**config.mk**
```make
export PLATFORM = asap7
export DESIGN_NAME = bus_xfer_seq_flat
export DESIGN_NICKNAME = d
export VERILOG_FILES = /design/src/rtl/bus_xfer_seq_if.sv /design/src/rtl/bus_xfer_seq.sv /design/src/flat_wrapper.sv
export SDC_FILE = /design/constraint.sdc
export NUM_CORES = 1
export LEC_CHECK = 0
export BUFFER_PORTS_ARGS = -buffer_cell BUFx2_ASAP7_75t_R
export CAP_MARGIN = 20
export CORE_MARGIN = 1.5
export CORE_UTILIZATION = 44
export CORNER = BC
export CTS_CLUSTER_SIZE = 40
export DETAILED_ROUTE_END_ITERATION = 16
export HOLD_SLACK_MARGIN = 3.0
export PLACE_DENSITY_LB_ADDON = 0.25
export SKIP_LAST_GASP = 1
export SYNTH_ARGS = -nofsm -noshare
export SYNTH_HDL_FRONTEND = slang
export SYNTH_SLANG_ARGS = --single-unit
```
**constraint.sdc**
```tcl
# times in ps, capacitances in fF
create_clock -name clk -period 250 [get_ports clk]
set_input_delay 62.5 -clock clk [delete_from_list [all_inputs] [get_ports clk]]
set_output_delay 62.5 -clock clk [all_outputs]
set_load 3 [all_outputs]
```
**src/rtl/bus_xfer_seq_if.sv**
```systemverilog
// Request/bus bundle for bus_xfer_seq.
// slave = transfer sequencer, master = control unit / register file side.
interface bus_xfer_seq_if #(
  parameter int WIDTH = 16,
  parameter int SEL_W = 4,
  parameter int NDST  = 16
) ();
  localparam int NSRC = 2**SEL_W;

  logic [WIDTH*NSRC-1:0] src_flat;
  logic [NSRC-1:0]       src_present;
  logic                  req_valid;
  logic                  req_ready;
  logic [SEL_W-1:0]      req_src;
  logic [NDST-1:0]       req_dst;
  logic [WIDTH-1:0]      bus_data;
  logic [NDST-1:0]       dst_load;
  logic                  done;
  logic                  err;

  modport slave (
    input  src_flat,
    input  src_present,
    input  req_valid,
    input  req_src,
    input  req_dst,
    output req_ready,
    output bus_data,
    output dst_load,
    output done,
    output err
  );

  modport master (
    output src_flat,
    output src_present,
    output req_valid,
    output req_src,
    output req_dst,
    input  req_ready,
    input  bus_data,
    input  dst_load,
    input  done,
    input  err
  );
endinterface

```
**src/rtl/bus_xfer_seq.sv**
```systemverilog
// Registered register-to-register transfer sequencer (IDLE/SAMPLE/DRIVE).
// Optional macro BUS_SRC_CHECK_EN rejects unpopulated source slots with err.
module bus_xfer_seq #(
  parameter int WIDTH = 16,
  parameter int SEL_W = 4,
  parameter int NDST  = 16
) (
  input logic         clk,
  input logic         rst,
  bus_xfer_seq_if.slave bus
);
  localparam int NSRC = 2**SEL_W;

  typedef enum logic [1:0] {
    IDLE,
    SAMPLE,
    DRIVE
  } state_t;

  state_t           state_q, state_d;
  logic [SEL_W-1:0] src_q, src_d;
  logic [NDST-1:0]  dst_q, dst_d;
  logic [WIDTH-1:0] bus_q, bus_d;
  logic [WIDTH-1:0] src_word;
  logic             drive;

`ifdef BUS_SRC_CHECK_EN
  logic err_q, err_d;
  logic src_ok;
  assign src_ok = bus.src_present[src_q];
`else
  logic unused_present;
  assign unused_present = ^bus.src_present;
`endif

  always_comb begin
    src_word = '0;
    for (int k = 0; k < NSRC; k++) begin
      if (src_q == SEL_W'(k))
        src_word = bus.src_flat[k*WIDTH +: WIDTH];
    end
  end

  always_comb begin
    state_d = state_q;
    src_d   = src_q;
    dst_d   = dst_q;
    bus_d   = bus_q;
`ifdef BUS_SRC_CHECK_EN
    err_d   = 1'b0;
`endif
    unique case (state_q)
      IDLE: begin
        if (bus.req_valid) begin
          src_d   = bus.req_src;
          dst_d   = bus.req_dst;
          state_d = SAMPLE;
        end
      end
      SAMPLE: begin
`ifdef BUS_SRC_CHECK_EN
        if (src_ok) begin
          bus_d   = src_word;
          state_d = DRIVE;
        end else begin
          err_d   = 1'b1;
          state_d = IDLE;
        end
`else
        bus_d   = src_word;
        state_d = DRIVE;
`endif
      end
      DRIVE: state_d = IDLE;
      default: state_d = IDLE;
    endcase
  end

  always_ff @(posedge clk) begin
    if (rst) begin
      state_q <= IDLE;
      src_q   <= '0;
      dst_q   <= '0;
      bus_q   <= '0;
`ifdef BUS_SRC_CHECK_EN
      err_q   <= 1'b0;
`endif
    end else begin
      state_q <= state_d;
      src_q   <= src_d;
      dst_q   <= dst_d;
      bus_q   <= bus_d;
`ifdef BUS_SRC_CHECK_EN
      err_q   <= err_d;
`endif
    end
  end

  // Gate with rst so a reset landing in DRIVE never loads a destination.
  assign drive         = (state_q == DRIVE) && !rst;
  assign bus.req_ready = (state_q == IDLE);
  assign bus.bus_data  = bus_q;
  assign bus.dst_load  = drive ? dst_q : '0;
  assign bus.done      = drive;
`ifdef BUS_SRC_CHECK_EN
  assign bus.err       = err_q;
`else
  assign bus.err       = 1'b0;
`endif
endmodule

```
**src/flat_wrapper.sv**
```systemverilog
// flat-port wrapper written by rule: the top's interface ports become plain ports
module bus_xfer_seq_flat 
#(
  parameter int WIDTH = 16,
  parameter int SEL_W = 4,
  parameter int NDST  = 16
)
  (clk, rst, bus_src_flat, bus_src_present, bus_req_valid, bus_req_src, bus_req_dst, bus_req_ready, bus_bus_data, bus_dst_load, bus_done, bus_err);
  bus_xfer_seq_if #(.WIDTH(WIDTH), .SEL_W(SEL_W), .NDST(NDST)) bus_i ();
  input logic clk;
  input logic rst;
  input wire logic [$bits(bus_i.src_flat)-1:0] bus_src_flat;
  input wire logic [$bits(bus_i.src_present)-1:0] bus_src_present;
  input wire logic [$bits(bus_i.req_valid)-1:0] bus_req_valid;
  input wire logic [$bits(bus_i.req_src)-1:0] bus_req_src;
  input wire logic [$bits(bus_i.req_dst)-1:0] bus_req_dst;
  output wire logic [$bits(bus_i.req_ready)-1:0] bus_req_ready;
  output wire logic [$bits(bus_i.bus_data)-1:0] bus_bus_data;
  output wire logic [$bits(bus_i.dst_load)-1:0] bus_dst_load;
  output wire logic [$bits(bus_i.done)-1:0] bus_done;
  output wire logic [$bits(bus_i.err)-1:0] bus_err;
  assign bus_i.src_flat = bus_src_flat;
  assign bus_i.src_present = bus_src_present;
  assign bus_i.req_valid = bus_req_valid;
  assign bus_i.req_src = bus_req_src;
  assign bus_i.req_dst = bus_req_dst;
  assign bus_req_ready = bus_i.req_ready;
  assign bus_bus_data = bus_i.bus_data;
  assign bus_dst_load = bus_i.dst_load;
  assign bus_done = bus_i.done;
  assign bus_err = bus_i.err;
  bus_xfer_seq #(.WIDTH(WIDTH), .SEL_W(SEL_W), .NDST(NDST)) u_core (.clk(clk), .rst(rst), .bus(bus_i));
endmodule
```
# After elaboration in Yosys (flattened, before gate mapping)
# Cells that the tools add are included.
word_totals:
  register_bits: 38
  latch_bits: 0
  mem_bits_rw: 0
  rom_bits: 0
  input_bits: 295
  n_memories: 0
op_classes:
  addsub: 0
  mul: 0
  n_div: 0
  order_cmp: 0
  eq_ne: 18
  shifts: 0
  n_mux: 19
  bitwise_logic: 0
  n_reduce_logical: 5
ops:
  columns: ["op", "n"]
  rows:
  - ["$mux 16", 17]
  - ["$eq 4x4->1 const B", 8]
  - ["$eq 4x3->1 const B", 4]
  - ["$eq 4x2->1 const B", 2]
  - ["$eq 4x1->1 const B", 1]
  - ["$logic_not 4->1", 1]
  - ["$pmux 2 s2", 1]
  - ["$eq 2x1->1 const B", 1]
  - ["$eq 2x2->1 const B", 1]
  - ["$logic_not 2->1", 1]
  - ["$mux 2", 1]
  - ["$ne 2x2->1 const B", 1]
  - ["$reduce_and 2->1", 1]
  - ["$logic_and 1x1->1", 1]
  - ["$logic_not 1->1", 1]

# Logic depth before layout (Yosys ltp)
# Gate-level depths: netlist of the first run.
depth:
  ltp_word: 17
  depth_mapped: 9
  depth_no_buf: 6

# Worst setup path after synthesis of the first run
# No wires, ideal clock.
synth_timing:
  kind: "input to output"
  startpoint: "in rst"
  endpoint: "out bus_done"
  arrival_time_ps: 178.5
  slack_ps: 9.0
  stages: 5
  n_path_buf: 3
  path_cell_list: "BUFx2 OR3x1 BUFx2 BUFx2 INVx1"
synth_via:
  elab_chain_cells: 2
synth_lines:
  columns: ["item", "line_no", "text"]
  rows:
  - ["from (decl)", "flat_wrapper.sv:11", "input logic rst;"]
  - ["$logic_not 1->1", "bus_xfer_seq.sv:100", "assign drive = (state_q == DRIVE) && !rst;"]
  - ["$logic_and 1x1->1", "bus_xfer_seq.sv:100", null]
  - ["to (decl)", "flat_wrapper.sv:20", "output wire logic [$bits(bus_i.done)-1:0] bus_done;"]
# No other way between the ends.

# Worst setup path in the final report of the first run
layout_timing:
  startpoint: "reg u_core.state_q[1]"
  endpoint: "out bus_dst_load[10]"
layout_via:
  elab_chain_cells: 3
layout_lines:
  columns: ["item", "line_no", "text"]
  rows:
  - ["from (decl)", "bus_xfer_seq.sv:20", "state_t state_q, state_d;"]
  - ["from (signal assigned)", "bus_xfer_seq.sv:89", "state_q <= state_d;"]
  - ["$eq 2x2->1", "bus_xfer_seq.sv:100", null]
  - ["$logic_and 1x1->1", "bus_xfer_seq.sv:100", null]
  - ["$mux 16", "bus_xfer_seq.sv:103", "assign bus.dst_load = drive ? dst_q : '0;"]
  - ["to (decl)", "flat_wrapper.sv:19", "output wire logic [$bits(bus_i.dst_load)-1:0] bus_dst_load;"]
# No other way between the ends.

==> results of run 1 <==
## final cells by class
class | count | area (sq um) | area share (%)
tie cells | 1 | 0.0437 | 0.0511
inverters | 24 | 1.14 | 1.33
clock buffers | 8 | 1.30 | 1.52
multi-input cells | 424 | 44.0 | 51.4
repair buffers | 340 | 25.5 | 29.8
flip-flops and latches | 38 | 11.1 | 13.0
well taps | 86 | 2.51 | 2.93
## per-stage QoR
stage / cells / total power [mW] / hold WS [ps]
6_report: 921 / 0.937 / 36.1
5_1_grt: 921 / 0.957 / 34.6
4_1_cts: 921 / 0.932 / 35.2
3_5_place_dp: 913 / 0.717 / 51.0
3_3_place_gp: 913 / 0.712 / 50.7
2_1_floorplan: 537 / 0.579 / 51.0
## layer usage
metal | vias up | share of wire (%) | GRT usage, %
M1 | 2673 | - | -
M2 | 3640 | 31 | 27.7
M3 | 775 | 38 | 22.8
M4 | 211 | 18 | 7.25
M5 | 6 | 13 | 9.39
M6 | 2 | 0 | 0
M7 | - | 0 | 0
## cells in the final DEF, fill, tap and decap left out, types with 4 or more instances in the layout
cell / count
BUFx4: 5
AND2x2: 42
AO221x1: 31
AOI21x1: 7
DFFHQNx1: 36
AND3x1: 11
AO22x1: 19
OR3x1: 7
NOR2x1: 20
OR2x2: 8
BUFx2: 312
BUFx3: 23
AO32x1: 28
AO21x1: 105
OA211x2: 59
OA21x2: 45
NAND2x1: 20
BUFx6f: 4
OR4x1: 5
INVx1: 20
## what timing repair did
item | CTS | global route
cloned | 0 | 0
endpoints found under the setup margin | 3 | 22
setup buffers | 0 | 0
resized for setup | 1 | 5
## cell families (layout without fill, tap and decap cells)
family	after synthesis	after routing	share of synthesized area, %
other	1	1	0.0721
DFF	38	38	18.3
AOI/OAI and AO/OA	300	300	53.9
and+or+nand+nor	124	124	18.6
buffers and inverters	74	372	9.23
## flip-flops by register name, summed over array words and instances, names as in the netlist
| name | flops |
|---|---|
| u_core.src_q | 4 |
| u_core.dst_q | 16 |
| u_core.bus.bus_data | 16 |
| u_core.state_q | 2 |
## report_power, final
group / internal, mW / total, mW / leakage (nW) / switching [mW]
sequential: 0.254 / 0.271 / 6.22 / 0.0177
combinational: 0.256 / 0.443 / 48.9 / 0.187
clock: 0.137 / 0.222 / 1.15 / 0.0844
total: 0.647 / 0.937 / 56.3 / 0.290
## worst paths after layout
kind,start,to,slack (ps)
worst max-delay path,u_core.state_q[1],bus_dst_load[10],6
worst max register to register,u_core.src_q[1],u_core.bus.bus_data[14],12
worst min-delay path,bus_req_valid,u_core.state_q[0],36
worst min register to register,u_core.state_q[1],u_core.state_q[1],52
==> metrics.md, run 1 <==
| Metric | Value |
|---|---|
| Status | `finished, final reports clean` |
| Asr flop ratio synth | `0%` |
| Die height | `approximately 15 microns` |
| Wl on M2 | `about 800 microns` |
| Cell count along the critical path | `4` |
| WHS Path Cells | `2` |
| HPWL after DPL | `2.18 mm` |
| Number of max-cap violations | `0` |
| Syn avg cell area | `0.113 sq um` |
| Cts bufs inserted | `5` |
| Synth area leaders | `DFFHQNx1, AO21x1, OA211x2, OA21x2, AO221x1` |
| Worst Hold Class | `in -> reg` |
| Post-layout min period | `~240 ps` |
| Initial DRT Pass Iterations | `4` |
| DRC | `0` |
| Top delay family on crit path | `flip-flops` |
| Worst path cell trace | `OR3x1 -> BUFx5 -> NOR2x1 -> BUFx2` |
| Leakage | `~56 nW` |
| Main synth FF type | `DFFHQNx1` |
| Num rows | `43` |
| Core area | `136 sq um` |
| Final setup vio count | `0` |
| Required time at the worst-slack endpoint | `about 190 ps` |
| Commonest cells in the netlist | `AO21x1, OA211x2, OA21x2, AND2x2, DFFHQNx1` |
| Critical Path Start Type | `register` |
| Pwr Density | `approximately 11000 mW/mm^2` |
| Avg WL per Cell | `between 2 and 3 microns` |
| WL final | `~2.6 mm` |
| Routed Antenna Nets | `0` |
| First-pass GRT wire length | `between 3 and 4 mm` |
| Part of the cycle the worst path needs | `a little over nine tenths` |
| Fillers | `790` |
| WL M4 | `460 microns` |
| Number of hold buffers added after cts | `0` |
| Pins Over Slew Limit | `0` |
| Largest net degree at the start of global routing | `37` |
| Inserted Diodes | `0` |
| Initial Utilization | `between 40 and 50%` |
| CTS tree | `built` |
| Max transition margin | `69.7%` |
| Synth warn | `1` |
| Netlist area before placement | `60.7 sq um` |
| Via count | `approximately 7300` |
| P&R area growth vs syn | `41.0%` |
| Worst skew pair latency | `43 ps` |
| Seq/Total Area, Yosys | `18.3%` |
| Die X-Extent | `about 15 microns` |
| Yosys top cell by area | `DFFHQNx1` |
| Die area | `between 200 and 250 sq um` |
| Total track usage | `approximately 13%` |
| Worst-path clk slew | `between 15 and 20 ps` |
| Worst Tran Pin Value | `between 90 and 100 ps` |
| Final setup margin | `about 6.3 ps` |
| Netlist cell types | `34` |
| Sink Count | `38` |
| Hold Fails Final Rpt | `0` |
| Classification of the worst setup path | `reg -> out` |
| DR iter-0 viols | `just under 300` |
| Fin Setup TNS | `0 ps` |
| Detail Route M3 WL | `~990 microns` |
| CTS Buffer Depth | `2` |
| Worst setup EP type | `output port` |
| Cells after Synth | `about 540` |
| Critical-path top delay cell | `DFFHQNx1` |
| Top-count cell post-synth | `AO21x1` |
| Layout Skew | `between 2 and 3 ps` |
| Clk root buf | `BUFx4` |
| DP Area | `between 80 and 90 sq um` |
| Number of nets in the layout | `around 1100` |
| IO Pins | `330` |
| Gr ovfl total | `0` |
| Critical path's largest stage delay | `roughly 53 ps` |
| Crit path DAT | `around 180 ps` |
| Htree depth | `2` |
| Maximum vdd drop | `~3.5 mV` |
| Syn_nets | `roughly 830` |
| Buffering stage count on the worst path with inverters included | `2` |
| Crit-path max FO | `17` |
| Vias in the first global route | `about 7000` |
| DP Worst Slack | `-4.28 ps` |
| Worst R2R Path Depth | `6` |
| Synth top area share | `a little under a fifth` |
| Via/cell ratio | `about 7.9` |
| Synthesized flop and latch total | `38` |
| Post-Layout Inst Area | `85.6 sq um` |
| Buffers on Ports | `approximately 310` |
| Share of cells above drive strength 1 | `between 60 and 70%` |
| GP Congestion | `a little over 0.6` |
| RSZ-0062 raised after global routing | `false` |
| Util after Layout | `62.9%` |
| Fmax | `between 4000 and 5000 MHz` |
Note: power is estimated with default switching activity, not from simulation.
==> run 2, diff against run 1 <==
ABC_AREA = 1   (was default)
CORE_UTILIZATION = 47   (was 44)
GPL_ROUTABILITY_DRIVEN = 0   (was default)
==> run 2 against run 1 <==
  * Largest power group unchanged
  * Sequential share of layout area down 1.8 points
  * Cell area up 16%
  * Critical endpoint is now u_core.bus.bus_data[2]
  * Clock power down 37%
  * Combinational power up 12%
  * Worst hold slack worse by 5.8 ps
  * Sequential cell count unchanged
  * Global-route usage down 1.9 points
  * Critical path type is now reg -> reg
==> metrics.md, run 2 <==
| Metric | Value |
|---|---|
| # placed instances | `between 1000 and 1500` |
| Register area | `roughly 11 sq um` |
| Netlist cell types | `33` |
| Syn avg cell area | `between 0.1 and 0.15 sq um` |
| Pwr Density | `slightly above 9000 mW/mm^2` |
| Leakage | `62.4 nW` |
| DR iter-0 viols | `150` |
| IO Pins | `330` |
| Sequential Power Share | `between 20% and 30%` |
| Synth top area share | `between 10% and 20%` |
| Max transition margin | `65.8%` |
| Cts bufs inserted | `5` |
| Sw Ratio | `approximately two fifths` |
| Largest net degree at the start of global routing | `25` |
| Main synth FF type | `DFFHQNx1` |
| Critical Path Start Type | `register` |
| Post-Layout Inst Area | `99.1 sq um` |
| Share of cells above drive strength 1 | `48.0%` |
| Worst R2R Path Depth | `6` |
| Worst Setup SP | `u_core.src_q[0]` |
| GR Util M2 | `24.3%` |
| Initial Utilization | `between 40% and 50%` |
| WL final | `roughly 2.4 mm` |
| Yosys top cell by area | `DFFHQNx1` |
| Synth area leaders | `DFFHQNx1, NAND2x1, NOR3x1, OA21x2, AOI21x1` |
| Clock network power share | `15.4%` |
| Vias in the first global route | `~6700` |
| Commonest cells after routing, fill and taps aside | `BUFx2, INVx1, NAND2x1` |
| HPWL after DPL | `approximately 2 mm` |
| Core area | `approximately 160 sq um` |
| P_int | `approximately 0.55 mW` |
| Sink Count | `38` |
| Synthesized flop and latch total | `38` |
| Syn_nets | `approximately 990` |
| Avg WL per Cell | `between 2 and 2.5 microns` |
| Number of max-cap violations | `0` |
| Crit path DAT | `between 200 and 300 ps` |
| Power share of the combinational group | `between 50% and 60%` |
| Worst-path clk slew | `roughly 17 ps` |
| Crit-path max FO | `16` |
| Area occupied by multi-input gates | `~54 sq um` |
| Fillers | `963` |
| Overall Power | `between 0.9 and 1 mW` |
| Total track usage | `between 10% and 20%` |
| Worst skew pair latency | `~42 ps` |
| Cells after Synth | `about 700` |
| Classification of the worst setup path | `reg -> reg` |
| Fin Setup TNS | `0 ps` |
| Clk root buf | `BUFx4` |
| Post-CTS Repair Setup Buffers | `0` |
| Commonest cells in the netlist | `INVx1, NAND2x1, OA21x2, AOI21x1, NOR3x1` |
| Most Used Layer, Global Route | `M2` |
| Num rows | `46` |
| Asr flop ratio synth | `0%` |
| Pins Over Slew Limit | `0` |
| Gr ovfl total | `0` |
| Most common cell after layout, fill and taps aside | `BUFx2` |
| Worst r2r dst | `u_core.bus.bus_data[2]` |
| Number of nets in the layout | `1289` |
| Worst setup EP type | `register` |
| CTS tree | `built` |
| Top-count cell post-synth | `INVx1` |
| Initial DRT Pass Iterations | `4` |
| CTS-repair resized insts | `0` |
| Die area | `243 sq um` |
| Synth warn | `1` |
| Via count | `between 7000 and 8000` |
| GR Layer Usage M4 | `around 5.2%` |
| Number of hold buffers added after cts | `0` |
| Layout Skew | `2.17 ps` |
| Worst Hold Class | `in -> reg` |
| R2R Path Start | `u_core.src_q[0]` |
| Netlist area before placement | `roughly 75 sq um` |
| First-pass GRT wire length | `between 3 and 4 mm` |
| Fmax | `about 4200 MHz` |
| Seq/Total Area, Yosys | `14.9%` |
| Via/cell ratio | `~6.6` |
| DP Area | `between 90 and 100 sq um` |
| Util after Layout | `between 60% and 70%` |
| CTS Buffer Depth | `2` |
| DRC | `0` |
| Status | `finished, final reports clean` |
| Setup slack, reg-to-reg | `around 11 ps` |
| Required time at the worst-slack endpoint | `between 200 and 300 ps` |
| RSZ-0062 raised after global routing | `false` |
| Maximum vdd drop | `~3.4 mV` |
| Sw power | `0.359 mW` |
| Final std cells w/o fill | `roughly 1100` |
| Die X-Extent | `15.6 microns` |
| P&R area growth vs syn | `32.9%` |
| Final setup vio count | `0` |
| Inserted Diodes | `0` |
| Post-layout min period | `239 ps` |
| Crit path capture | `u_core.bus.bus_data[2]` |
| M3 Usage GRT | `between 20% and 30%` |
| Htree depth | `2` |
| Routed Antenna Nets | `0` |
| Hold Fails Final Rpt | `0` |
| Buffers on Ports | `roughly 310` |
| Part of the cycle the worst path needs | `between 90% and 100%` |
| Die height | `15.6 microns` |
| Worst Tran Pin Value | `~110 ps` |
==> run 2: power by group through the flow <==
stage	Clock, mW	Combinational, mW	Sequential (mW)
after floorplan	0	0.357	0.269
after global placement	0	0.495	0.276
after detailed placement	0	0.499	0.276
after CTS	0.141	0.500	0.268
after global routing	0.148	0.519	0.269
final	0.139	0.498	0.268
==> run 2: how the worst min path moves through the flow <==
stage                                    to                     from  depth (start not counted)  slack (ps)
global route              u_core.state_q[0]            bus_req_valid                          2          28
floorplan           u_core.bus.bus_data[10]  u_core.bus.bus_data[10]                          2          44
detailed placement   u_core.bus.bus_data[3]   u_core.bus.bus_data[3]                          2          45
global placement    u_core.bus.bus_data[14]  u_core.bus.bus_data[14]                          2          45
finish                    u_core.state_q[0]            bus_req_valid                          2          30
CTS                       u_core.state_q[0]            bus_req_valid                          2          29
==> run 2: cell type report <==
| type | count | share of cell area (%) |
|---|---|---|
| Clock buffer | 6 | 0.633 |
| Clock inverter | 1 | 0.0736 |
| Inverter | 122 | 5.58 |
| Multi-Input combinational cell | 491 | 54.3 |
| Sequential cell | 38 | 11.2 |
| Tap cell | 92 | 2.71 |
| Tie cell | 1 | 0.0441 |
| Timing Repair Buffer | 335 | 25.5 |
==> run 2: stage by stage <==
stage | setup slack (ps) | hold slack (ps)
6_report | 10.5 | 30.3
5_1_grt | 0.751 | 28.4
3_3_place_gp | 10.2 | 44.9
2_1_floorplan | 12.0 | 44.1
3_5_place_dp | 8.81 | 45.3
4_1_cts | 11.9 | 29.2
==> run 2: logic make-up after synthesis <==
family | after synthesis | synth area share (%)
AND/OR/NAND/NOR | 291 | 42.8
other | 1 | 0.0587
buffers and inverters | 167 | 13.0
AO/OA/AOI/OAI | 200 | 29.3
flip-flops | 38 | 14.9
==> run 2: metal layers <==
metal,wire (microns),vias to the layer above
M1,-,2860
M2,841,3496
M3,957,553
M4,295,200
M5,309,4
M6,0,4
M7,0,-
==> run 2: worst max-delay path, cell delays in order (launching register included) <==
cell and delay [ps]:
DFFHQNx1 67, NOR2x1 47, AND3x2 24, INVx1 36
OA21x2 30, OAI21x1 12, AOI21x1 10
==> run 3, diff against run 2 <==
CTS_CLUSTER_DIAMETER = 10   (was default)
SETUP_SLACK_MARGIN = 20.0   (was default)
==> run 3 against run 2 <==
  * Combinational power grew 1%
  * Clock skew decreased by 0.083 ps
  * Worst setup slack better by 16 ps
  * Critical endpoint is now bus_dst_load[3]
  * Largest power group unchanged
==> metrics.md, run 3 (same netlist as run 2, synthesis figures left out) <==
| Metric | Value |
|---|---|
| Top delay family on crit path | `flip-flops` |
| Worst Tran Pin Value | `between 100 and 150 ps` |
| Worst-path clk slew | `17 ps` |
| Sink Count | `38` |
| Inserted Diodes | `0` |
| Die X-Extent | `~16 microns` |
| Die area | `roughly 240 sq um` |
| Fin Setup TNS | `0 ps` |
| Required time at the worst-slack endpoint | `around 190 ps` |
| RSZ-0062 raised after global routing | `false` |
| Max transition margin | `67.9%` |
| Share of cells above drive strength 1 | `between 40 and 50%` |
| Die height | `~16 microns` |
| Total track usage | `11.3%` |
| Area occupied by multi-input gates | `roughly 54 sq um` |
| Cts bufs inserted | `5` |
| Buffers on Ports | `312` |
| Cell count along the critical path | `4` |
| Crit path DAT | `around 160 ps` |
| Largest net degree at the start of global routing | `33` |
| Vias in the first global route | `6786` |
| Initial DRT Pass Iterations | `4` |
| Sw power | `between 0.3 and 0.4 mW` |
| Worst Setup SP | `u_core.state_q[1]` |
| Critical path's largest stage delay | `between 40 and 50 ps` |
| CTS Buffer Depth | `2` |
| Commonest cells after routing, fill and taps aside | `BUFx2, INVx1, NAND2x1` |
| Worst R2R Path Depth | `11` |
| Status | `finished, final reports clean` |
| Worst r2r dst | `u_core.bus.bus_data[1]` |
| Buffering stage count on the worst path with inverters included | `2` |
| Register area | `~11 sq um` |
| Number of max-cap violations | `0` |
| Leakage | `about 64 nW` |
| Post-layout min period | `223 ps` |
| DRC | `0` |
| DR iter-0 viols | `112` |
| Crit-path max FO | `9` |
| IO Pins | `330` |
| CTS tree | `built` |
| Pwr Density | `between 9000 and 10000 mW/mm^2` |
| R2R Path Start | `u_core.src_q[3]` |
| Via/cell ratio | `about 6.5` |
| Hold Fails Final Rpt | `0` |
| Gr ovfl total | `0` |
| P&R area growth vs syn | `34.2%` |
| Worst path cell trace | `INVx2 -> AND3x4 -> AND2x2 -> BUFx2` |
| Worst skew pair latency | `between 40 and 50 ps` |
| Crit path capture | `bus_dst_load[3]` |
| Part of the cycle the worst path needs | `between 80 and 90%` |
| Sw Ratio | `between 30% and 40%` |
| Worst setup EP type | `output port` |
| Worst Hold Class | `in -> reg` |
| Routed Antenna Nets | `0` |
| Pins Over Slew Limit | `0` |
| Setup slack, reg-to-reg | `roughly 27 ps` |
| Htree depth | `2` |
| Initial Utilization | `a little under half` |
| Critical Path Start Type | `register` |
| Maximum vdd drop | `3.18 mV` |
| Most common cell after layout, fill and taps aside | `BUFx2` |
| Core area | `approximately 160 sq um` |
| Critical-path top delay cell | `DFFHQNx1` |
| Util after Layout | `64.0%` |
| Fmax | `~4500 MHz` |
| Fillers | `approximately 1000` |
| Clock network power share | `15.1%` |
| Classification of the worst setup path | `reg -> out` |
| Num rows | `between 40 and 50` |
| Sequential Power Share | `29.5%` |
| Final setup vio count | `0` |
| WL final | `between 2 and 2.5 mm` |
| Number of hold buffers added after cts | `0` |
| P_int | `between 0.5 and 0.6 mW` |
| Number of nets in the layout | `about 1300` |
| First-pass GRT wire length | `about 3.5 mm` |
| Clk root buf | `BUFx4` |
| Layout Skew | `about 2.1 ps` |
| Power share of the combinational group | `between 50% and 60%` |
| Via count | `between 7000 and 8000` |
| HPWL after DPL | `around 2.1 mm` |
| Avg WL per Cell | `approximately 2.2 microns` |
## run 3: final cells by class
type                       instances  area share, %
clock inverter                     1         0.0728
tap                               92           2.68
clock buffer                       6          0.626
timing repair buffer             341           25.8
multi-input combinational        492           54.1
tie                                1         0.0437
sequential                        38           11.1
inverter                         122           5.55
## run 3: how the worst min path moves through the flow
| stage | start | cells after the start | end |
|---|---|---|---|
| 2_1_floorplan | u_core.bus.bus_data[10] | 2 | u_core.bus.bus_data[10] |
| 3_3_place_gp | u_core.bus.bus_data[8] | 2 | u_core.bus.bus_data[8] |
| 3_5_place_dp | u_core.bus.bus_data[0] | 2 | u_core.bus.bus_data[0] |
| 4_1_cts | bus_req_valid | 2 | u_core.state_q[0] |
| 5_1_grt | bus_req_valid | 2 | u_core.state_q[0] |
| 6_report | bus_req_dst[3] | 2 | u_core.dst_q[3] |
## run 3: timing repair
item                                    in CTS  in global routing
pin swaps                                    0                  2
endpoints found under the setup margin      32                 30
cloned                                       0                  1
setup buffers                                0                  6
gates resized for setup                      6                  5
## run 3: worst register-to-register path, stage by stage, from the launching register on
cell and delay (ps):
DFFHQNx2 56, INVx5 10, NOR2x2 14, BUFx4f 28, NAND2x1 25, OAI21x1 14, NOR2x1 11, NAND2x1 14
AOI21x1 11, AOI21x1 11, OAI21x1 10, AOI21x1 10
## run 3: routing by layer
layer | routed length (microns) | up-vias | track usage [%]
M4 | 300 | 227 | 4.95
M3 | 917 | 535 | 18.8
M5 | 344 | 2 | 9.00
M2 | 827 | 3483 | 23.4
M6 | 0 | 2 | 0
M7 | 0 | - | 0
M1 | - | 2876 | -
## run 3: stage by stage
| stage | total power [mW] | hold slack (ps) | std cells | cell area (sq um) | setup WS [ps] |
|---|---|---|---|---|---|
| finish | 0.908 | 33.4 | 1093 | 100 | 26.8 |
| global route | 0.937 | 29.8 | 1093 | 100 | 20.8 |
| CTS | 0.906 | 30.4 | 1086 | 99.2 | 21.0 |
| detailed placement | 0.774 | 45.3 | 1079 | 98.3 | 5.60 |
| global placement | 0.772 | 44.8 | 1079 | 98.3 | 6.38 |
| floorplan | 0.627 | 44.1 | 697 | 74.6 | 21.0 |
## run 3: power by group through the flow
stage	Combinational, mW	Sequential, mW	Clock [mW]
after floorplan	0.358	0.269	0
after global placement	0.496	0.275	0
after detailed placement	0.498	0.275	0
after CTS	0.499	0.269	0.138
after global routing	0.524	0.269	0.144
final	0.503	0.268	0.137
